**src/rtl/armleocpu_cache_pagefault_check.sv**
```systemverilog
// Sv32 page fault checker for the cache. Decides, from the current CSR state, the
// command and the TLB-provided PTE flags, whether the access faults. Also provides
// an ASCII reason string and a registered copy of the fault flag.
module armleocpu_cache_pagefault_check (
  input  logic         clk,
  input  logic         rst,

  input  logic         csr_satp_mode_r,
  input  logic         csr_mstatus_mprv,
  input  logic         csr_mstatus_mxr,
  input  logic         csr_mstatus_sum,
  input  logic [1:0]   csr_mstatus_mpp,
  input  logic [1:0]   csr_mcurrent_privilege,

  input  logic [3:0]   os_cmd,
  input  logic [7:0]   tlb_read_metadata,

  output logic         pagefault,
  output logic [239:0] reason,
  output logic         pagefault_r
);

  // Privilege encodings
  localparam logic [1:0] PrivUser       = 2'd0;
  localparam logic [1:0] PrivSupervisor = 2'd1;
  localparam logic [1:0] PrivMachine    = 2'd3;

  // Cache command encodings
  localparam logic [3:0] CacheCmdNone    = 4'd0;
  localparam logic [3:0] CacheCmdExecute = 4'd1;
  localparam logic [3:0] CacheCmdLoad    = 4'd2;
  localparam logic [3:0] CacheCmdStore   = 4'd3;

  // Reason strings: 30 characters, left-justified, space-padded
  localparam logic [239:0] RsnNone         = {"NONE",                 {26{8'h20}}};
  localparam logic [239:0] RsnInvalid      = {"INVALID",              {23{8'h20}}};
  localparam logic [239:0] RsnWriteNoRead  = {"WRITE_WITHOUT_READ",   {12{8'h20}}};
  localparam logic [239:0] RsnNotLeaf      = {"NOT_LEAF",             {22{8'h20}}};
  localparam logic [239:0] RsnSupUserPage  = {"SUPERVISOR_USER_PAGE", {10{8'h20}}};
  localparam logic [239:0] RsnUserSupPage  = {"USER_SUPERVISOR_PAGE", {10{8'h20}}};
  localparam logic [239:0] RsnAccessZero   = {"ACCESS_ZERO",          {19{8'h20}}};
  localparam logic [239:0] RsnDirtyZero    = {"DIRTY_ZERO",           {20{8'h20}}};
  localparam logic [239:0] RsnNotExec      = {"NOT_EXECUTABLE",       {16{8'h20}}};
  localparam logic [239:0] RsnNotWritable  = {"NOT_WRITABLE",         {18{8'h20}}};
  localparam logic [239:0] RsnNotReadable  = {"NOT_READABLE",         {18{8'h20}}};

  // PTE flag decode (G, bit 5, is intentionally unused)
  logic w_v, w_r, w_w, w_x, w_u, w_a, w_d;
  assign w_v = tlb_read_metadata[0];
  assign w_r = tlb_read_metadata[1];
  assign w_w = tlb_read_metadata[2];
  assign w_x = tlb_read_metadata[3];
  assign w_u = tlb_read_metadata[4];
  assign w_a = tlb_read_metadata[6];
  assign w_d = tlb_read_metadata[7];

  logic       w_unused_g;
  assign w_unused_g = tlb_read_metadata[5];

  logic [1:0] w_eff_priv;
  assign w_eff_priv = csr_mstatus_mprv ? csr_mstatus_mpp : csr_mcurrent_privilege;

  logic w_is_load, w_is_store, w_is_exec, w_is_access;
  assign w_is_load   = (os_cmd == CacheCmdLoad);
  assign w_is_store  = (os_cmd == CacheCmdStore);
  assign w_is_exec   = (os_cmd == CacheCmdExecute);
  assign w_is_access = w_is_load || w_is_store || w_is_exec;

  logic w_check_en;
  assign w_check_en = csr_satp_mode_r && (w_eff_priv != PrivMachine) && w_is_access;

  logic w_cmd_none_unused;
  assign w_cmd_none_unused = (os_cmd == CacheCmdNone);

  // Prioritised fault checks; first failing check wins
  always_comb begin
    pagefault = 1'b0;
    reason    = RsnNone;
    if (w_check_en) begin
      if (!w_v) begin
        pagefault = 1'b1;
        reason    = RsnInvalid;
      end else if (!w_r && w_w) begin
        pagefault = 1'b1;
        reason    = RsnWriteNoRead;
      end else if (!w_r && !w_w && !w_x) begin
        pagefault = 1'b1;
        reason    = RsnNotLeaf;
      end else if (w_u && (w_eff_priv == PrivSupervisor) && !csr_mstatus_sum) begin
        pagefault = 1'b1;
        reason    = RsnSupUserPage;
      end else if (!w_u && (w_eff_priv == PrivUser)) begin
        pagefault = 1'b1;
        reason    = RsnUserSupPage;
      end else if (!w_a) begin
        pagefault = 1'b1;
        reason    = RsnAccessZero;
      end else if (w_is_store && !w_d) begin
        pagefault = 1'b1;
        reason    = RsnDirtyZero;
      end else if (w_is_exec && !w_x) begin
        pagefault = 1'b1;
        reason    = RsnNotExec;
      end else if (w_is_store && !w_w) begin
        pagefault = 1'b1;
        reason    = RsnNotWritable;
      end else if (w_is_load && !w_r && !(csr_mstatus_mxr && w_x)) begin
        pagefault = 1'b1;
        reason    = RsnNotReadable;
      end
    end
  end

  logic r_pagefault;

  // Registered fault flag, cleared by synchronous reset
  always_ff @(posedge clk) begin
    if (rst) begin
      r_pagefault <= 1'b0;
    end else begin
      r_pagefault <= pagefault;
    end
  end

  assign pagefault_r = r_pagefault;

endmodule

```
**config.mk**
```make
export PLATFORM = ihp-sg13g2
export DESIGN_NAME = armleocpu_cache_pagefault_check
export DESIGN_NICKNAME = d
export VERILOG_FILES = /design/src/rtl/armleocpu_cache_pagefault_check.sv
export SDC_FILE = /design/constraint.sdc
export NUM_CORES = 1
export LEC_CHECK = 0
export BUFFER_PORTS_ARGS = -buffer_cell sg13g2_buf_1
export CORE_MARGIN = 20
export CORE_UTILIZATION = 33
export DETAILED_ROUTE_END_ITERATION = 8
export GPL_ROUTABILITY_DRIVEN = 0
export PLACE_DENSITY = 0.79
export SLEW_MARGIN = 25
export SYNTH_ARGS = -nofsm -noshare
export SYNTH_HDL_FRONTEND = slang
export SYNTH_SLANG_ARGS = --single-unit
```
**constraint.sdc**
```tcl
create_clock -name clk -period 2.2 [get_ports clk]
set_input_delay 0.55 -clock clk [delete_from_list [all_inputs] [get_ports clk]]
set_output_delay 0.55 -clock clk [all_outputs]
set_load 0.01 [all_outputs]
```
-- After elaboration in Yosys (flattened, before gate mapping)
Index checks and enable logic that the tools add are counted.
- register bits after elaboration: 1
- latch bits: 0
- memory bits (writable): 0
- bits in read-only memories: 0
- input bits: 22
- memories: 0
- $add $sub $neg: 0
- multiply operators: 0
- div/mod/pow operators: 0
- magnitude comparators: 0
- equal/unequal tests: 5
- shift operators: 0
- multiplexer cells: 23
- bitwise gates (word level): 0
- reduce and logical (&&, ||, !) cells: 24
- operators with widths (cell ; number):
    237-bit 2-to-1 mux ; 6
    221-bit 2-to-1 mux ; 3
    236-bit 2-to-1 mux ; 2
    1-bit logical AND ; 14
    1-bit 2-to-1 mux ; 11
    4-bit by 2-bit equality test with 1-bit output (second input constant) ; 2
    1-bit zero test ; 7
    4-bit by 1-bit equality test with 1-bit output (second input constant) ; 1
    2-bit by 1-bit equality test with 1-bit output (second input constant) ; 1
    2-bit zero test ; 1
    1-bit logical OR ; 2
    2-bit 2-to-1 mux ; 1
    2-bit != test (second input constant) ; 1

-- Longest topological paths before layout
Gate-level depths: netlist of the first run.
- depth in word-level cells: 14
- depth in mapped cells: 8
- depth with buffers taken out: 6

-- Least setup slack after synthesis of the first run
No wires, ideal clock.
- path type: input to output
- start point: in os_cmd[2]
- end point: out reason[110]
- data arrival time: 1.726 ns
- data required time: 1.650 ns
- path slack: -0.076 ns
- stages on the path: 8
- cells stage by stage: nor2_2 nand3_1 or2_1 buf_4 or2_1 buf_4 o21ai_1 buf_1
- word-level cells in the longest chain between the ends: 12
- elaborated cells between the ends (all ways): 19
- RTL lines (element ; RTL line ; RTL):
    from (decl) ; 15 ; input logic [3:0] os_cmd,
    4-bit by 2-bit equality test with 1-bit output ; 65 ; assign w_is_store = (os_cmd == CacheCmdStore);
    1-bit logical AND ; 104 ; end else if (w_is_store && !w_w) begin
    221-bit 2-to-1 mux ; 104 ;
    221-bit 2-to-1 mux ; 101 ; end else if (w_is_exec && !w_x) begin
    236-bit 2-to-1 mux ; 98 ; end else if (w_is_store && !w_d) begin
    236-bit 2-to-1 mux ; 95 ; end else if (!w_a) begin
    237-bit 2-to-1 mux ; 92 ; end else if (!w_u && (w_eff_priv == PrivUser)) begin
    237-bit 2-to-1 mux ; 89 ; end else if (w_u && (w_eff_priv == PrivSupervisor) && !csr_mstatus_sum) begin
    237-bit 2-to-1 mux ; 86 ; end else if (!w_r && !w_w && !w_x) begin
    237-bit 2-to-1 mux ; 83 ; end else if (!w_r && w_w) begin
    237-bit 2-to-1 mux ; 80 ; if (!w_v) begin
    237-bit 2-to-1 mux (*) ; 79 ; if (w_check_en) begin
    to (decl) ; 19 ; output logic [239:0] reason,
Every way passes the cells marked *; elsewhere a longest branch is shown, timed or not.

-- Final worst setup path of the first run
- start point: in os_cmd[2]
- end point: out reason[150]
- word-level cells in the longest chain between the ends: 14
- elaborated cells between the ends (all ways): 22
- RTL lines (element ; RTL line ; RTL):
    4-bit by 2-bit equality test with 1-bit output ; 64 ; assign w_is_load = (os_cmd == CacheCmdLoad);
    1-bit logical AND (2 in a row) ; 107 ; end else if (w_is_load && !w_r && !(csr_mstatus_mxr && w_x)) begin
    221-bit 2-to-1 mux ; 107 ;
    221-bit 2-to-1 mux ; 104 ;
    221-bit 2-to-1 mux ; 101 ;
    236-bit 2-to-1 mux ; 98 ;
    236-bit 2-to-1 mux ; 95 ;
    237-bit 2-to-1 mux ; 92 ;
    237-bit 2-to-1 mux ; 89 ;
    237-bit 2-to-1 mux ; 86 ;
    237-bit 2-to-1 mux ; 83 ;
    237-bit 2-to-1 mux ; 80 ;
    237-bit 2-to-1 mux (*) ; 79 ;
Marked as above.

==> results.md, run 1 <==
- Leakage: about 320 nW
- Sequential cell area: about 49 µm²
- Die Span Y: around 140 µm
- # diodes: 0
- CP required: 1.65 ns
- I/O Buffers: 140
- Largest area contributor in the synthesized netlist: buf_1
- PwrDens: 55.6 mW/mm²
- Sw Ratio: 63.0%
- Die Width: roughly 140 µm
- Seq/Total Area, Yosys: 1.48%
- Hold path start: rst
- Critical Path AT: roughly 1.6 ns
- # rows: 25
- CP cell instances: buf_1, nor2_2, buf_2, nand4_1, a221oi_1, nand2b_1, a21o_1, buf_1
- Clk slew on worst S/H paths: 0 ns
- Top post-synthesis cells by area: buf_1 37%, o21ai_1 8.2%, a21oi_1 7.7%, nand2_1 7.0%, nor2_1 6.8%
- Avg Vias per Cell: about 4.7
- Fmax: 0.459 GHz
- Synth Register Bits: 1
- Tcrit/Tclk final: 99.0%
- Tot Pwr: between 200 and 300 µW
- Top power group: combinational cells
- Routed vias: between 2000 and 3000
- Seq power: 25.3 µW
- Comb. pwr: about 230 µW
- Compound-Gate Fraction of Synth Area: between 20 and 25%
- CP max stage cell: a221oi_1
- Status: finished, final reports clean
- Crit path buffers/inverters: 3
- Crit path kind: in -> out
- Vias in the first global route: between 2000 and 2500
- Final HPWL DP: around 13000 µm
- Antenna violations before repair: 0
- Mapped Area: 0.00331 mm²
- Setup ws final: 0.0211 ns
- Final Hold Vio Count: 0
- Crit-path max FO: 5
- Final setup vio count: 0
- Max Cap Viol: 0
- Post-Synthesis Cells: ~400
- First-pass GRT wire length: approximately 19000 µm
- Delay-heaviest family, CP: simple AND/OR/NAND/NOR gates
- Xor/xnor share of the synthesized area: 0%
- Crit path time final: approximately 2.2 ns
- Global route total overflow: 0
- Setup WS pre-CTS: -0.0354 ns
- Final Routed Wirelength: about 14000 µm
- Syn_area_per_cell: between 8 and 9 µm²
- Hold Crit Endpoint: pagefault_r
- Psw: 161 µW
- TAP cells: 0
- Relative slew slack: around 90%
- TNS Setup: 0 ns
- Gr usage total: ~9%
- Fin. max-slew vios: 0
- Post-route ant nets: 0
- Syn-to-layout area delta: 38.4%
- Most common cell after layout, fill and taps aside: buf_1
- Sequential cell fraction of total power: under 10%
- I/O pins: 264
- Hold depth: 2
- Crit-path max cell delay: roughly 0.22 ns
- Starting density of the core: between 30% and 40%
- Top cell type's share of synthesized area: a little under two fifths
- Simple-gate share of the synthesized area: roughly 33%
- Layout filler cell count: between 600 and 700
- RSZ-0062 raised after global routing: yes
- Share of layout cells above drive strength 1: 12.2%
- Unique cell type count in the Yosys netlist: 30
- Starting DRT DRC Count: about 160
- Logic pwr share: 90.0%
- Largest net degree at the start of global routing: 9
- Max VDD drop: ~800 µV
- Startpoint types: input port
- Max-fanout violation count: 0
- Most frequent CP cell: buf_1
- Final design area excluding fillers: 0.00459 mm²
- Internal Power: between 90 and 100 µW
- Remaining DRCs: 0
- Critical path capture point type: output pin
- WP depth: 8
- Largest family of logic cells by synthesized area: buffers and inverters
- Largest register FFs: 1
- Post-synthesis mux area share: less than 1%
- Multi-input logic area: around 0.0019 mm²
- Routed WL per cell: roughly 26 µm
- Final #Nets: about 570
- Placement Cell Area: about 0.0043 mm²
- Most frequent cells in the layout: 166 x buf_1, 108 x tielo, 33 x buf_2, 30 x nor2_1, 30 x o21ai_1
- Die area: 0.0197 mm²
- Drt pass-1 iters: 4
- Core area: between 0.009 and 0.01 mm²
- Tightest Hold Check Type: in -> reg
- Slew @ Worst Pin: roughly 0.24 ns
- Yosys warns: 1
power by group through the flow:
stage	clock network [mW]	registers [mW]	logic [mW]
floorplan	0	0.0254	0.170
global placement	0	0.0253	0.190
detailed placement	0	0.0253	0.193
CTS	0	0.0253	0.194
global route	0	0.0254	0.252
logic make-up after synthesis:
family,after synthesis
other,2
AND/OR/NAND/NOR,126
flip-flops,1
buffers and inverters,189
multiplexers,1
AO/OA/AOI/OAI,73
how the worst max path moves through the flow:
stage / startpoint / endpoint / slack (ns)
6_report: os_cmd[2] / reason[150] / 0.02
5_1_grt: os_cmd[1] / reason[185] / -0.03
4_1_cts: csr_mstatus_mprv / reason[188] / -0.004
3_5_place_dp: csr_mstatus_mprv / reason[129] / -0.04
3_3_place_gp: os_cmd[0] / reason[118] / 0.01
2_1_floorplan: os_cmd[2] / reason[110] / -0.07
per-stage QoR:
stage / hold slack, ns / std cells / utilization, %
detailed placement: 0.673 / 529 / 45.7
floorplan: 0.609 / 513 / -
global route: 0.686 / 542 / 48.6
finish: 0.670 / 542 / 48.6
global placement: 0.671 / 529 / 45.7
CTS: 0.673 / 530 / 45.9
metal layers:
metal | GRT usage [%] | routed length (µm) | vias up
Metal5 | 0 | 0 | -
Metal4 | 0 | 472 | 0
Metal3 | 14.6 | 6630 | 94
Metal2 | 22.0 | 7080 | 1162
Metal1 | - | - | 1291
cell usage after synthesis, drive strengths merged:
cell	count
a21o	6
a21oi	29
a221oi	6
a22oi	2
and2	7
and3	2
buf	179
dfrbpq	1
inv	10
mux2	1
nand2	32
nand2b	9
nand3	10
nand4	5
nor2	33
nor2b	6
nor3	9
nor4	3
o21ai	30
or2	8
or3	2
tiehi	1
tielo	1
final cells by class:
class                   count  area share (%)
flip-flops and latches      1            1.07
repair buffers            208            36.4
tie cells                 123            19.5
inverters                  10            1.34
multi-input cells         200            41.7
timing repair:
item	in CTS	in global routing
endpoints found under the setup margin	20	96
setup buffers	1	12
hold buffers	0	0
pin swaps	1	15
resized for setup	2	49
No activity file was read; power rests on OpenSTA's default activity.
==> inputs of run 2 (changes only) <==
Settings changed: MAX_ROUTING_LAYER from default to Metal4.
==> run 2 against run 1 <==
Fmax grew 0.89%. First-iteration DRC count shrank 7.0%. Cell count is the same. Combinational power is essentially flat.
==> results.md, run 2 (synthesis results as in run 1) <==
- RSZ-0062 raised after global routing: yes
- Critical Path AT: ~1.6 ns
- TNS Setup: 0 ns
- Largest register FFs: 1
- Tcrit/Tclk final: a little over nine tenths
- Top power group: combinational cells
- Placement Cell Area: about 0.0043 mm²
- Most frequent cells in the layout: 166 x buf_1, 108 x tielo, 33 x buf_2, 30 x nor2_1, 30 x o21ai_1
- Final Routed Wirelength: roughly 14000 µm
- Global route total overflow: 0
- Sequential cell fraction of total power: ~10%
- Final design area excluding fillers: ~0.0046 mm²
- PwrDens: 55.5 mW/mm²
- Max VDD drop: 803 µV
- Core area: 0.00943 mm²
- Max Cap Viol: 0
- First-pass GRT wire length: a little under 20000 µm
- Internal Power: 94.2 µW
- Final HPWL DP: between 10000 and 15000 µm
- I/O Buffers: 140
- Startpoint types: input port
- Seq power: about 25 µW
- Die area: 0.0197 mm²
- Tot Pwr: approximately 250 µW
- Comb. pwr: 229 µW
- Final #Nets: roughly 570
- Crit path kind: in -> out
- I/O pins: approximately 260
- Fin. max-slew vios: 0
- Vias in the first global route: around 2500
- Starting DRT DRC Count: roughly 150
- Tightest Hold Check Type: in -> reg
- Post-route ant nets: 0
- Final setup vio count: 0
- # rows: 25
- Routed WL per cell: 26.1 µm
- Psw: between 150 and 200 µW
- Logic pwr share: between 80% and 90%
- Antenna violations before repair: 0
- Slew @ Worst Pin: 0.232 ns
- Share of layout cells above drive strength 1: between 10% and 20%
- CP required: between 1.5 and 2 ns
- Gr usage total: roughly 12%
- Critical path capture point type: output pin
- # diodes: 0
- Most common cell after layout, fill and taps aside: buf_1
- Clk slew on worst S/H paths: 0 ns
- Fmax: roughly 0.46 GHz
- Status: finished, final reports clean
- Remaining DRCs: 0
- Syn-to-layout area delta: 38.4%
- Die Span Y: roughly 140 µm
- Crit path time final: about 2.2 ns
- Routed vias: roughly 2600
- Largest net degree at the start of global routing: 9
- Die Width: 140 µm
- Drt pass-1 iters: 4
- Final Util: 48.6%
- Max-fanout violation count: 0
- Avg Vias per Cell: ~4.7
- Fin Hold WS: 0.670 ns
- TAP cells: 0
- Final Hold Vio Count: 0
- Crit-path max FO: 5
- Leakage: 318 nW
- Sw Ratio: a little over three fifths
- Starting density of the core: between 30% and 40%
- Relative slew slack: approximately 91%
==> run 2: timing repair <==
| item | 4_1_cts | 5_1_grt |
|---|---|---|
| hold buffers | 0 | 0 |
| setup endpoints to repair | 20 | 96 |
| pin swaps | 1 | 14 |
| setup buffers | 1 | 12 |
| gates resized for setup | 2 | 49 |
==> run 2: critical path, stage by stage <==
cell and delay (ns):
buf_1 0.06, nor2_2 0.07, buf_2 0.10, nand4_1 0.18, a221oi_1 0.22, nand2b_1 0.18, a21o_1 0.14, buf_1 0.10
==> run 2: final cells by class <==
type,count,area (µm²)
Multi-Input combinational cell,200,1910
Sequential cell,1,49.0
Tie cell,123,893
Timing Repair Buffer,208,1670
Fill cell,622,4850
Inverter,10,61.7
==> run 2: power groups by stage <==
stage	logic [mW]	registers (mW)	clock network, mW
CTS	0.194	0.0253	0
global placement	0.190	0.0253	0
global route	0.252	0.0254	0
floorplan	0.170	0.0254	0
detailed placement	0.193	0.0253	0
==> run 2: stage by stage <==
stage,instances,setup slack [ns]
after CTS,530,-0.00439
final,542,0.0402
after floorplan,513,-0.0741
after global routing,542,-0.0275
after detailed placement,529,-0.0354
after global placement,529,0.0105
==> run 2: path summary, 6_finish.rpt <==
| check | start | to | cells after the start |
|---|---|---|---|
| worst max-delay path | os_cmd[2] | reason[150] | 8 |
| worst min-delay path | rst | pagefault_r | 2 |
==> run 2: metal layers <==
metal | GRT usage [%] | up-vias | routed length [µm]
Metal1 | - | 1293 | -
Metal2 | 22.0 | 1158 | 6980
Metal3 | 14.6 | 102 | 6620
Metal4 | 0 | 0 | 564
Metal5 | - | - | 0
==> inputs of run 3 (changes only) <==
Settings changed: CORE_ASPECT_RATIO from default to 1.1, CORE_UTILIZATION 33 to 30, PLACE_DENSITY 0.79 to 0.73.
==> run 3 against run 2 <==
Cell count rose by 0.55%. Fmax is 0.83% lower. Sequential share of layout area barely moved. Power is 1.4% higher. Die area rose by 7.1%. Via count fell by 1.3%. Final area grew 2.5%. Worst hold slack improved by 0.0050 ns. Combinational power about the same. Critical path depth stayed put. Global-route usage fell by 0.85 points.
==> results.md, run 3 (synthesis results as in run 1) <==
- Status: finished, final reports clean
- RSZ-0062 raised after global routing: yes
- Largest net degree at the start of global routing: 9
- Die Span Y: about 150 µm
- Syn-to-layout area delta: 41.9%
- Setup ws final: about 0.022 ns
- Routed vias: between 2000 and 3000
- Final setup vio count: 0
- Crit path time final: roughly 2.2 ns
- Clk slew on worst S/H paths: 0 ns
- CP required: between 1.5 and 2 ns
- Hold path start: rst
- Psw: approximately 160 µW
- CP endpoint: reason[140]
- I/O pins: around 260
- Leakage: about 380 nW
- WP depth: 8
- Avg Vias per Cell: ~4.6
- Sw Ratio: between 60% and 70%
- Antenna violations before repair: 0
- Critical Path AT: roughly 1.6 ns
- Sequential cell fraction of total power: about a tenth
- First-pass GRT wire length: ~19000 µm
- Fin. max-slew vios: 0
- Post-route ant nets: 0
- Tightest Hold Check Type: in -> reg
- Max Cap Viol: 0
- Max VDD drop: around 570 µV
- Metal2 Use GR: ~20%
- Comb. pwr: roughly 230 µW
- Tcrit/Tclk final: between 90% and 100%
- Final Routed Wirelength: 14300 µm
- Startpoint types: input port
- Most common cell after layout, fill and taps aside: buf_1
- Most frequent cells in the layout: 164 x buf_1, 108 x tielo, 31 x nand2_1, 30 x nor2_1, 30 x o21ai_1
- Slew @ Worst Pin: 0.263 ns
- Share of layout cells above drive strength 1: between 10 and 15%
- Drt pass-1 iters: 4
- Metal3 usage: between 10% and 20%
- Placement Cell Area: 0.00431 mm²
- Max-fanout violation count: 0
- Final Hold Vio Count: 0
- Tot Pwr: between 200 and 300 µW
- Fmax: 0.459 GHz
- Starting DRT DRC Count: 150
- Critical path capture point type: output pin
- Remaining DRCs: 0
- Crit path buffers/inverters: 3
- Top power group: combinational cells
- Die Width: between 100 and 150 µm
- Delay-heaviest family, CP: buffers and inverters
- Setup WS pre-CTS: -0.0453 ns
- # rows: 28
- Metal4 Resource Use GR: 0.388%
- I/O Buffers: 140
- Core area: 0.0106 mm²
- Crit-path max FO: 8
- Gr busiest metal: Metal2
- CP cell instances: buf_2, nor2b_2, a21o_2, or2_1, or2_1, o21ai_1, buf_4, buf_2
- Crit-path max cell delay: 0.20 ns
- Internal Power: a little over 100 µW
- Final #Nets: ~570
- Relative slew slack: about nine tenths
- Routed WL per cell: around 26 µm
- Final HPWL DP: around 13000 µm
- Global route total overflow: 0
- Starting density of the core: a little under a third
- Gr usage total: roughly 12%
- Die area: approximately 0.021 mm²
- Layout filler cell count: just over 700
- TNS Setup: 0 ns
- Crit path kind: in -> out
- Seq power: around 25 µW
- Final Util: between 40% and 50%
- Largest register FFs: 1
- Hold depth: 2
- Final design area excluding fillers: 0.00470 mm²
- Logic pwr share: between 90% and 100%
- # diodes: 0
- Vias in the first global route: between 2000 and 2500
- PwrDens: 54.9 mW/mm²
- TAP cells: 0
- Critical Path Source: csr_mcurrent_privilege[0]
- CP max stage cell: o21ai_1
run 3: worst min-delay path by stage:
| stage | endpoint | slack (ns) |
|---|---|---|
| floorplan | pagefault_r | 0.61 |
| global placement | pagefault_r | 0.67 |
| detailed placement | pagefault_r | 0.68 |
| CTS | pagefault_r | 0.68 |
| global route | pagefault_r | 0.68 |
| finish | pagefault_r | 0.67 |
run 3: power by group through the flow:
stage,logic [mW],clock network [mW],registers [mW]
3_5_place_dp,0.194,0,0.0253
5_1_grt,0.256,0,0.0253
4_1_cts,0.199,0,0.0253
3_3_place_gp,0.190,0,0.0253
2_1_floorplan,0.170,0,0.0254
run 3: final cells by class:
class	count	area, µm²	area share (%)
Inverter	10	58.1	1.23
Multi-Input combinational cell	200	1890	40.1
Sequential cell	1	49.0	1.04
Tie cell	123	893	19.0
Timing Repair Buffer	211	1820	38.7
run 3: per-stage QoR:
step                hold slack (ns)  cells
finish                        0.675    545
CTS                           0.676    533
global placement              0.672    526
global route                  0.680    545
floorplan                     0.609    513
detailed placement            0.676    526
run 3: routing by layer:
| layer | wire length (µm) | part of all wire (%) |
|---|---|---|
| Metal2 | 6700 | 47 |
| Metal3 | 7030 | 49 |
| Metal4 | 580 | 4.1 |
| Metal5 | 0 | 0 |
run 3: what timing repair did:
| action | 4_1_cts | 5_1_grt |
|---|---|---|
| setup buffers | 7 | 12 |
| pin swaps | 3 | 14 |
| gates resized for setup | 4 | 43 |
| hold buffers | 0 | 0 |
| endpoints found under the setup margin | 28 | 79 |
